$ cat src/rtl/turtle_dmem_arbiter_if.sv
// turtle_dmem_arbiter_if: requester-side bus of the data-memory arbiter.
// Rev 1.0 - initial release.
`default_nettype none

interface turtle_dmem_arbiter_if #(
  parameter int DATA_W   = 8,
  parameter int D_ADDR_W = 12,
  parameter int NUM_CH   = 2
);
  logic [NUM_CH-1:0]          req;
  logic [NUM_CH-1:0]          we;
  logic [NUM_CH-1:0]          lock;
  logic [NUM_CH*D_ADDR_W-1:0] addr;
  logic [NUM_CH*DATA_W-1:0]   wdata;
  logic [NUM_CH-1:0]          gnt;
  logic [NUM_CH-1:0]          rvalid;
  logic [DATA_W-1:0]          rdata;

  modport master (output req, we, lock, addr, wdata, input gnt, rvalid, rdata);
  modport slave  (input req, we, lock, addr, wdata, output gnt, rvalid, rdata);
endinterface

`default_nettype wire

$ cat src/rtl/turtle_dmem_arbiter.sv
// turtle_dmem_arbiter: N-channel round-robin / fixed-priority arbiter with locked
// multi-beat sequences onto the single data_memory port. Rev 1.0 - initial release.
`default_nettype none

module turtle_dmem_arbiter #(
  parameter int DATA_W     = 8,
  parameter int D_ADDR_W   = 12,
  parameter int NUM_CH     = 2,
  parameter int FIXED_PRIO = 0
) (
  input  logic                clk,
  input  logic                reset,
  turtle_dmem_arbiter_if.slave bus,
  output logic [D_ADDR_W-1:0] data_addr,
  output logic [DATA_W-1:0]   write_data,
  output logic                write_enable,
  output logic                output_enable,
  input  logic [DATA_W-1:0]   read_data
);

  localparam int PTR_W = (NUM_CH > 1) ? $clog2(NUM_CH) : 1;

  typedef enum logic [0:0] {
    IDLE   = 1'b0,
    LOCKED = 1'b1
  } state_t;

  state_t            state, state_nx;
  logic [PTR_W-1:0]  rr_ptr, rr_ptr_nx;
  logic [PTR_W-1:0]  owner, owner_nx;
  logic [PTR_W-1:0]  g;
  logic              granted;
  logic              hold;
  logic [NUM_CH-1:0] rvalid_q, rvalid_nx;
  logic [DATA_W-1:0] rdata_q, rdata_nx;
  int                idx;

  // The owner keeps the port only while it still requests; dropping req releases it at once.
  always_comb begin
    granted = 1'b0;
    g       = '0;
    idx     = 0;
    hold    = (state == LOCKED) && bus.req[owner];
    if (!reset) begin
      if (hold) begin
        granted = 1'b1;
        g       = owner;
      end else if (FIXED_PRIO != 0) begin
        for (int i = NUM_CH - 1; i >= 0; i--) begin
          if (bus.req[i]) begin
            granted = 1'b1;
            g       = PTR_W'(i);
          end
        end
      end else begin
        for (int k = 0; k < NUM_CH; k++) begin
          idx = int'(rr_ptr) + k;
          if (idx >= NUM_CH) idx = idx - NUM_CH;
          if (!granted && bus.req[idx]) begin
            granted = 1'b1;
            g       = PTR_W'(idx);
          end
        end
      end
    end
  end

  assign bus.gnt       = granted ? (NUM_CH'(1) << g) : '0;
  assign data_addr     = granted ? bus.addr[g*D_ADDR_W +: D_ADDR_W] : '0;
  assign write_data    = granted ? bus.wdata[g*DATA_W +: DATA_W] : '0;
  assign write_enable  = granted &  bus.we[g];
  assign output_enable = granted & ~bus.we[g];
  assign bus.rvalid    = rvalid_q;
  assign bus.rdata     = rdata_q;

  always_comb begin
    state_nx  = IDLE;
    owner_nx  = owner;
    rr_ptr_nx = rr_ptr;
    rvalid_nx = '0;
    rdata_nx  = rdata_q;
    if (granted) begin
      owner_nx = g;
      state_nx = bus.lock[g] ? LOCKED : IDLE;
      if (FIXED_PRIO == 0 && !bus.lock[g])
        rr_ptr_nx = (g == PTR_W'(NUM_CH - 1)) ? '0 : g + 1'b1;
      if (!bus.we[g]) begin
        rvalid_nx = NUM_CH'(1) << g;
        rdata_nx  = read_data;
      end
    end
  end

  always_ff @(posedge clk) begin
    if (reset) begin
      state    <= IDLE;
      rr_ptr   <= '0;
      owner    <= '0;
      rvalid_q <= '0;
      rdata_q  <= '0;
    end else begin
      state    <= state_nx;
      rr_ptr   <= rr_ptr_nx;
      owner    <= owner_nx;
      rvalid_q <= rvalid_nx;
      rdata_q  <= rdata_nx;
    end
  end

endmodule

`default_nettype wire

$ cat src/flat_wrapper.sv
// flat-port wrapper written by rule: the top's interface ports become plain ports
module turtle_dmem_arbiter_flat 
#(
  parameter int DATA_W     = 8,
  parameter int D_ADDR_W   = 12,
  parameter int NUM_CH     = 2,
  parameter int FIXED_PRIO = 0
)
  (clk, reset, data_addr, write_data, write_enable, output_enable, read_data, bus_req, bus_we, bus_lock, bus_addr, bus_wdata, bus_gnt, bus_rvalid, bus_rdata);
  turtle_dmem_arbiter_if #(.DATA_W(DATA_W), .D_ADDR_W(D_ADDR_W), .NUM_CH(NUM_CH)) bus_i ();
  input  logic clk;
  input  logic reset;
  output logic [D_ADDR_W-1:0] data_addr;
  output logic [DATA_W-1:0] write_data;
  output logic write_enable;
  output logic output_enable;
  input  logic [DATA_W-1:0] read_data;
  input wire logic [$bits(bus_i.req)-1:0] bus_req;
  input wire logic [$bits(bus_i.we)-1:0] bus_we;
  input wire logic [$bits(bus_i.lock)-1:0] bus_lock;
  input wire logic [$bits(bus_i.addr)-1:0] bus_addr;
  input wire logic [$bits(bus_i.wdata)-1:0] bus_wdata;
  output wire logic [$bits(bus_i.gnt)-1:0] bus_gnt;
  output wire logic [$bits(bus_i.rvalid)-1:0] bus_rvalid;
  output wire logic [$bits(bus_i.rdata)-1:0] bus_rdata;
  assign bus_i.req = bus_req;
  assign bus_i.we = bus_we;
  assign bus_i.lock = bus_lock;
  assign bus_i.addr = bus_addr;
  assign bus_i.wdata = bus_wdata;
  assign bus_gnt = bus_i.gnt;
  assign bus_rvalid = bus_i.rvalid;
  assign bus_rdata = bus_i.rdata;
  turtle_dmem_arbiter #(.DATA_W(DATA_W), .D_ADDR_W(D_ADDR_W), .NUM_CH(NUM_CH), .FIXED_PRIO(FIXED_PRIO)) u_core (.clk(clk), .reset(reset), .bus(bus_i), .data_addr(data_addr), .write_data(write_data), .write_enable(write_enable), .output_enable(output_enable), .read_data(read_data));
endmodule
$ cat config.mk
export PLATFORM = ihp-sg13g2
export DESIGN_NAME = turtle_dmem_arbiter_flat
export DESIGN_NICKNAME = d
export VERILOG_FILES = /design/src/rtl/turtle_dmem_arbiter_if.sv /design/src/rtl/turtle_dmem_arbiter.sv /design/src/flat_wrapper.sv
export SDC_FILE = /design/constraint.sdc
export NUM_CORES = 1
export LEC_CHECK = 0
export ABC_CLOCK_PERIOD_IN_PS = 1400
export BUFFER_PORTS_ARGS = -buffer_cell sg13g2_buf_2
export CORE_UTILIZATION = 40
export DETAILED_ROUTE_END_ITERATION = 16
export GPL_TIMING_DRIVEN = 0
export PLACE_DENSITY = 0.77
export SLEW_MARGIN = 20
export SYNTH_ARGS = -nofsm -noshare
export SYNTH_HDL_FRONTEND = slang
export SYNTH_SLANG_ARGS = --single-unit
$ cat constraint.sdc
create_clock -name clk -period 1.4 [get_ports clk]
set_input_delay 0.21 -clock clk [delete_from_list [all_inputs] [get_ports clk]]
set_output_delay 0.21 -clock clk [all_outputs]
set_load 0.01 [all_outputs]
After elaboration in Yosys (flattened, before gate mapping)
Index checks and enable logic that the tools add are counted.

Output and inout port bits: 34. Bits in registers: 13.

Reductions and logical operators: 7. Multiplexer cells: 33. Shift-type cells: 3. Bitwise operators: 5. Add/subtract/negate cells: 4. $lt $le $gt $ge: 6. Multipliers: 1.

Operators with widths (number): 32-bit 2-to-1 mux (6); 32-bit by 3-bit < comparator with 1-bit output, second input constant (2); 32-bit by 3-bit >= comparator with 1-bit output, second input constant (1); 32-bit by 3-bit subtractor with 32-bit output, second input constant (1); 1-bit 2-to-1 mux (24); 24-bit by 6-bit variable part select with 12-bit output (1); 16-bit by 5-bit variable part select with 8-bit output (1); 12-bit 2-to-1 mux (1); 8-bit 2-to-1 mux (1); 1-bit by 2-bit < comparator with 1-bit output, second input constant (2); 2-bit AND reduction (2); 1-bit by 2-bit multiplier with 3-bit output, second input constant (1); 1-bit NOT (3); 3-bit OR reduction (1); 1-bit by 2-bit subtractor with 3-bit output, second input constant (1); 1-bit by 1-bit adder with 2-bit output, second input constant (1); 1-bit AND (2); 1-bit by 2-bit >= comparator with 1-bit output, second input constant (1); 1-bit logical AND (2); 2-bit 2-to-1 mux (1); 2-bit OR reduction (1); 1-bit by 1-bit << shifter with 2-bit output, first input constant (1); 1-bit adder, second input constant (1); 1-bit logical NOT (1).

Logic depth before layout (Yosys ltp)
Gate-level depths: netlist of the first run.

Depth in word-level cells: 20. Gate-level depth with buffers: 7.

Least setup slack after synthesis of the first run
No wires, ideal clock.

Path type: flip-flop to output port. Start point: register u_core.state. End point: output port write_data[3]. Slack: 0.351 ns. Cell stages (with the launch flop): 6. Required time: 1.190 ns. Data arrival time: 0.839 ns. Cell sequence: dfrbpq_1 > mux2_2 > o21ai_1 > buf_8 > mux2_1 > and2_1.

Longest elaborated chain between the ends: 5. Elaborated cells between the ends (all ways): 7. Those cells by class: shift (1); mux (5); reduce/logical (1).

RTL lines: start: declaration (line turtle_dmem_arbiter.sv:28) `state_t state, state_nx;`; start signal: assignment (line turtle_dmem_arbiter.sv:102) `state <= state_nx;`; 1-bit logical AND * (line turtle_dmem_arbiter.sv:43) `hold = (state == LOCKED) && bus.req[owner];`; 1-bit 2-to-1 mux (line turtle_dmem_arbiter.sv:45) `if (hold) begin`; 1-bit 2-to-1 mux (line turtle_dmem_arbiter.sv:44) `if (!reset) begin`; 16-bit by 5-bit variable part select with 8-bit output (line turtle_dmem_arbiter.sv:70) `assign write_data = granted ? bus.wdata[g*DATA_W +: DATA_W] : '0;`; 8-bit 2-to-1 mux * (line turtle_dmem_arbiter.sv:70); end: declaration (line flat_wrapper.sv:14) `output logic [DATA_W-1:0] write_data;`.

Mark *: on every way between the ends. The rest lies on a longest branch, timed or not.

Worst setup path in the final report of the first run
Start point: register u_core.state. End point: output port data_addr[9].

Longest elaborated chain between the ends: 6. Elaborated cells between the ends (all ways): 8. Those cells by class: mul (1); shift (1); mux (5); reduce/logical (1).

RTL lines: 1-bit logical AND * (line turtle_dmem_arbiter.sv:43); 1-bit 2-to-1 mux (line turtle_dmem_arbiter.sv:45); 1-bit 2-to-1 mux (line turtle_dmem_arbiter.sv:44); 1-bit by 2-bit multiplier with 3-bit output (line turtle_dmem_arbiter.sv:69) `assign data_addr = granted ? bus.addr[g*D_ADDR_W +: D_ADDR_W] : '0;`; 24-bit by 6-bit variable part select with 12-bit output (line turtle_dmem_arbiter.sv:69); 12-bit 2-to-1 mux * (line turtle_dmem_arbiter.sv:69); end: declaration (line flat_wrapper.sv:13) `output logic [D_ADDR_W-1:0] data_addr;`.

Marks and branches as above.

==> results.yml, run 1 <==
setup_path:
  crit_path_max_fanout: 8
  crit_arrival_ns: 1.27
  regToRegSetupSlack_ns: 0.19
  critPathLaunchType: "flop"
  required_ns: 1.19
  max_stage_delay_ns: 0.20
  path_cells: "mux2_2 -> o21ai_1 -> buf_8 -> buf_16 -> buf_1 -> buf_8 -> buf_8 -> o21ai_1 -> buf_2"
  slowest_stage: "dfrbpq_1"
  crit_type: "reg -> out"
  crit_top_cell: "buf_8"
  end_kind: "output port"
die:
  start_util_pct: 43.29
  dieArea_sq_um: 10780
  die_x_microns: 103.9
  placementRows: 17
  core_sq_um: 4380
  io_pins: 90
  taps: 0
  die_h_microns: 103.9
timing:
  rsz0062_at_grt: "yes"
  worst_slack_ns: -0.07580
  slew_violations: 0
  max_clock_freq_mhz: 677.6
  fin_skew_ns: 0.004977
  relSlewSlack_pct: 91.60
  hold_slack_ns: 0.1803
  tightest_slew_ns: 0.2106
  setup_viol: 22
  finalHoldViolCount: 0
  period_share_pct: 105.4
  drv_fanout: 0
  period_minus_slack_ns: 1.476
drt:
  wirelength_microns: 6234
  postRouteAntennaNets: 0
  drc: 0
  vias_per_cell: 5.088
  drtIter0Drc: 53
  wl_per_cell_microns: 23.89
  vias: 1328
  drtPass1Iterations: 4
grt:
  use_metal2_pct: 24.45
  grt_pass1_wl_microns: 8877
  grt_busiest_layer: "Metal2"
  grt_max_degree: 9
  grt_pass1_vias: 1252
  grtUsagemetal4_pct: 0
  metal3_usage_pct: 8.145
  antenna_found_initial: 0
  overflow: 0
  track_usage_pct: 7.583
final_layout:
  drive_gt1_share_pct: 41.38
  final_nets: 318
  antennaDiodeCount: 0
  area_growth_pct: 69.67
  fin_area_sq_um: 3217
power:
  ir_drop_v: 0.002108
  p_per_area_nw_per_um2: 308.7
  p_leak_nw: 99.89
  p_total_uw: 993.0
clock_tree:
  clkSinkCount: 13
  numCtsBuffers: 3
  clock_latency_ns: 0.18
  clock_path_buffers: 2
  cts_hold_buf: 0
  htreeDepth: 1
  clk_pin_slew_worst_paths_ns: 0.07
  clock-root-buffer: "buf_2"
  cts_tree: "done"
synthesis:
  synth_area_leader_cell: "dfrbpq_1"
  synth_cell_types: 19
  synth-seq-cells: 13
  syn_area_sq_um: 1896
  synth.top_cell.area_share_pct: 33.59
  synth_area_leaders: "dfrbpq_1, mux2_1, o21ai_1, nor2b_1, nand3_1"
  yosysSeqAreaShare_pct: 33.59
  synth_warnings: 1
  avgSynthCellArea_sq_um: 13.64
  syn_inst: 139
placed_design:
  portBuffers: 88
  place.detailed.hpwl_microns: 4877
  dpl_cell_area_sq_um: 2854
  place_congestion: 0.4893
run_status:
  status: "complete, but fails checks"
  violations: "setup timing"
worst_hold_path:
  hold_path.class: "in -> reg"
job:
  maxCapViolCount: 0
-- final timing paths --
check                                    from              endpoint  cells after the start
worst min-delay path                bus_we[1]  u_core.bus.rvalid[1]                      2
worst max-delay path             u_core.state          data_addr[9]                      9
worst max register to register   u_core.state   u_core.bus.rdata[7]                      7
worst min register to register  u_core.rr_ptr         u_core.rr_ptr                      2
-- flip-flops by register name (all words and copies together) (netlist names) --
register	count
u_core.rr_ptr	1
u_core.state	1
u_core.owner	1
u_core.bus.rdata	8
u_core.bus.rvalid	2
-- report_power, final --
group          internal (mW)  switching [mW]
Combinational          0.200           0.136
Clock                 0.0453          0.0765
Sequential             0.528         0.00678
-- cell type report --
cell class	instances	area [sq um]
plain buffers	12	235.9
flip-flops and latches	13	636.9
multi-input cells	90	945.3
inverters	23	125.2
repair buffers	106	1147
clock buffers	3	27.22
clock inverters	1	5.443
tie cells	13	94.35
fillers	223	1163
-- worst max-delay path: cells and delay by family, from the launching register on --
family / cells / cell delay [ns]
buffers and inverters: 6 / 0.51
DFF: 1 / 0.20
AOI/OAI and AO/OA: 2 / 0.19
muxes: 1 / 0.18
-- layout by cell type (no fill, tap or decap), types with 2 or more instances in the layout --
master    count
nand3_1      19
nor3_1        2
nor2b_1      20
a21oi_1       2
mux2_1       12
buf_2        91
tiehi        13
buf_8         8
dfrbpq_1     13
o21ai_1      22
and2_1        4
inv_1        24
buf_1        15
buf_16        6
nor2_1        4
-- synthesized netlist by cell type, drive strengths merged --
| cell type | n |
|---|---|
| a21oi | 2 |
| a221oi | 1 |
| and2 | 4 |
| buf | 12 |
| dfrbpq | 13 |
| inv | 23 |
| mux2 | 13 |
| nand2 | 1 |
| nand2b | 1 |
| nand3 | 19 |
| nor2 | 4 |
| nor2b | 20 |
| nor3 | 2 |
| nor4 | 1 |
| o21ai | 22 |
| tiehi | 1 |
-- layer usage --
| layer | up-vias | wire length, microns |
|---|---|---|
| Metal2 | 587 | 4263 |
| Metal1 | 691 | - |
| Metal5 | - | 0 |
| Metal4 | 0 | 258 |
| Metal3 | 50 | 1712 |
-- repair_timing --
item                       CTS  global route
setup endpoints to repair   23            23
pin swaps                   18             3
resized for setup           22             5
setup buffers                4             4
hold endpoints to repair     0             0
-- kinds of logic (layout without fill, tap and decap cells) --
logic type / after synthesis / in the layout / synth area share, %
flops: 13 / 13 / 33.59
other cells: 1 / 13 / 0.3828
mux: 13 / 13 / 12.54
simple gates: 52 / 52 / 24.50
buf+inv: 35 / 145 / 16.75
compound gates: 25 / 25 / 12.25
-- stage by stage --
| stage | setup TNS [ns] | utilization, % | setup WS [ns] | std cells |
|---|---|---|---|---|
| 4_1_cts | -0.7544 | 71.09 | -0.06049 | 257 |
| 6_report | -1.102 | 73.45 | -0.07580 | 261 |
| 2_1_floorplan | 0 | - | 0.3510 | 151 |
| 3_3_place_gp | 0 | 63.50 | 0.1774 | 239 |
| 5_1_grt | -2.640 | 73.45 | -0.1472 | 261 |
| 3_5_place_dp | -3.833 | 65.16 | -0.2324 | 249 |
Power figures use the tool's default switching activity.
==> run 2, diff against run 1 <==
--- a/config.mk
+++ b/config.mk
@@ -11,6 +11,7 @@
 export DETAILED_ROUTE_END_ITERATION = 16
 export GPL_TIMING_DRIVEN = 0
 export PLACE_DENSITY = 0.77
+export SKIP_CTS_REPAIR_TIMING = 1
 export SLEW_MARGIN = 20
 export SYNTH_ARGS = -nofsm -noshare
 export SYNTH_HDL_FRONTEND = slang
==> run 2 against run 1 <==
Net effect: the run still ends with setup timing unresolved; combinational power is 3% lower; cell area is 0.56% lower; sequential share of layout area is 0.11 points higher; critical path type unchanged; largest power group unchanged; highest routed layer unchanged.
==> results.yml, run 2 (synthesis results as in run 1) <==
setup_path:
  critPathBufInv: 5
  crit_arrival_ns: 1.27
  required_ns: 1.19
  crit_type: "reg -> out"
  crit_path_max_fanout: 8
  end_kind: "output port"
  critPathTopFamily: "buffers and inverters"
  critPathLaunchType: "flop"
  path_cells: "mux2_2 -> o21ai_1 -> buf_8 -> buf_16 -> buf_8 -> buf_16 -> nand3_1 -> o21ai_1 -> buf_2"
  slowest_stage: "dfrbpq_1"
  max_stage_delay_ns: 0.20
final_layout:
  drive_gt1_share_pct: 40.84
  fin_util_pct: 73.03
  final_common_cell: "buf_2"
  fin_area_sq_um: 3199
  area_growth_pct: 68.71
  largest_reg_flops: 8
  final_cell_mix: "buf_2, inv_1, o21ai_1"
  final_nets: 319
  layout.cells.non_filler: 262
  antennaDiodeCount: 0
timing:
  finalHoldViolCount: 0
  period_minus_slack_ns: 1.484
  max_clock_freq_mhz: 673.8
  rsz0062_at_grt: "yes"
  slew_violations: 0
  period_share_pct: 106.0
  drv_fanout: 0
  relSlewSlack_pct: 92.95
  fin_skew_ns: 0.003467
  worst_slack_ns: -0.08407
  setup_viol: 21
  setup_tns_ns: -1.300
  tightest_slew_ns: 0.1768
clock_tree:
  clock-root-buffer: "buf_2"
  numCtsBuffers: 3
  clock_path_buffers: 2
  htreeDepth: 1
  clock_latency_ns: 0.17
  clk_pin_slew_worst_paths_ns: 0.07
  cts_tree: "done"
  clkSinkCount: 13
grt:
  grt_pass1_wl_microns: 8215
  antenna_found_initial: 0
  overflow: 0
  grt_max_degree: 9
  grt_pass1_vias: 1199
  track_usage_pct: 6.982
placed_design:
  dp_slack_ns: -0.2324
  place.detailed.hpwl_microns: 4877
  portBuffers: 88
  place_inst: 249
  place_congestion: 0.4893
  dpl_cell_area_sq_um: 2854
die:
  taps: 0
  io_pins: 90
  start_util_pct: 43.29
  die_h_microns: 103.9
  placementRows: 17
  dieArea_sq_um: 10780
  die_x_microns: 103.9
  core_sq_um: 4380
drt:
  postRouteAntennaNets: 0
  vias_per_cell: 4.920
  vias: 1289
  wl_per_cell_microns: 22.80
  top_layer_used: "Metal4"
  drtIter0Drc: 44
  wirelength_microns: 5974
  drtPass1Iterations: 4
  route.metal4.wl_microns: 162
  routedLengthmetal2_microns: 4126
  metal3WireLength_microns: 1684
  drc: 0
power:
  p_per_area_nw_per_um2: 306.2
  ir_drop_v: 0.002174
  p_leak_nw: 99.72
run_status:
  violations: "setup timing"
  status: "complete, but fails checks"
job:
  maxCapViolCount: 0
worst_hold_path:
  hold_path.class: "in -> reg"
## run 2: changes by cell type in the layout (fill, tap and decap cells not counted), sizes merged
cell and change:
buf +1
## run 2: routing by layer
layer | vias up | track usage, %
Metal5 | - | 0
Metal4 | 0 | 0
Metal3 | 32 | 7.506
Metal2 | 565 | 22.50
Metal1 | 692 | -
## run 2: power breakdown
part	switching, mW	internal, mW
clock network	0.0719	0.0452
logic	0.131	0.196
registers	0.00676	0.529
total	0.210	0.769
## run 2: per-stage QoR
stage | hold WS (ns) | power [mW]
finish | 0.1702 | 0.9796
global route | 0.1524 | 1.025
CTS | 0.1628 | 0.9329
detailed placement | 0.3149 | 0.8201
global placement | 0.3108 | 0.8068
floorplan | 0.2628 | 0.6894
## run 2: cell type report
cell class	count	area, sq um
buffer	12	235.9
clock buffer	3	27.22
clock inverter	1	5.443
fill	224	1181
inverter	23	125.2
multi-input combinational	90	934.4
sequential	13	636.9
tie	13	94.35
timing repair buffer	107	1139
## run 2: final timing paths
kind | slack (ns) | start | cells past startpoint | to
max | -0.08 | u_core.state | 9 | data_addr[5]
min | 0.17 | bus_we[0] | 2 | u_core.bus.rvalid[0]
max reg2reg | 0.31 | u_core.state | 7 | u_core.state
min reg2reg | 0.33 | u_core.rr_ptr | 2 | u_core.rr_ptr
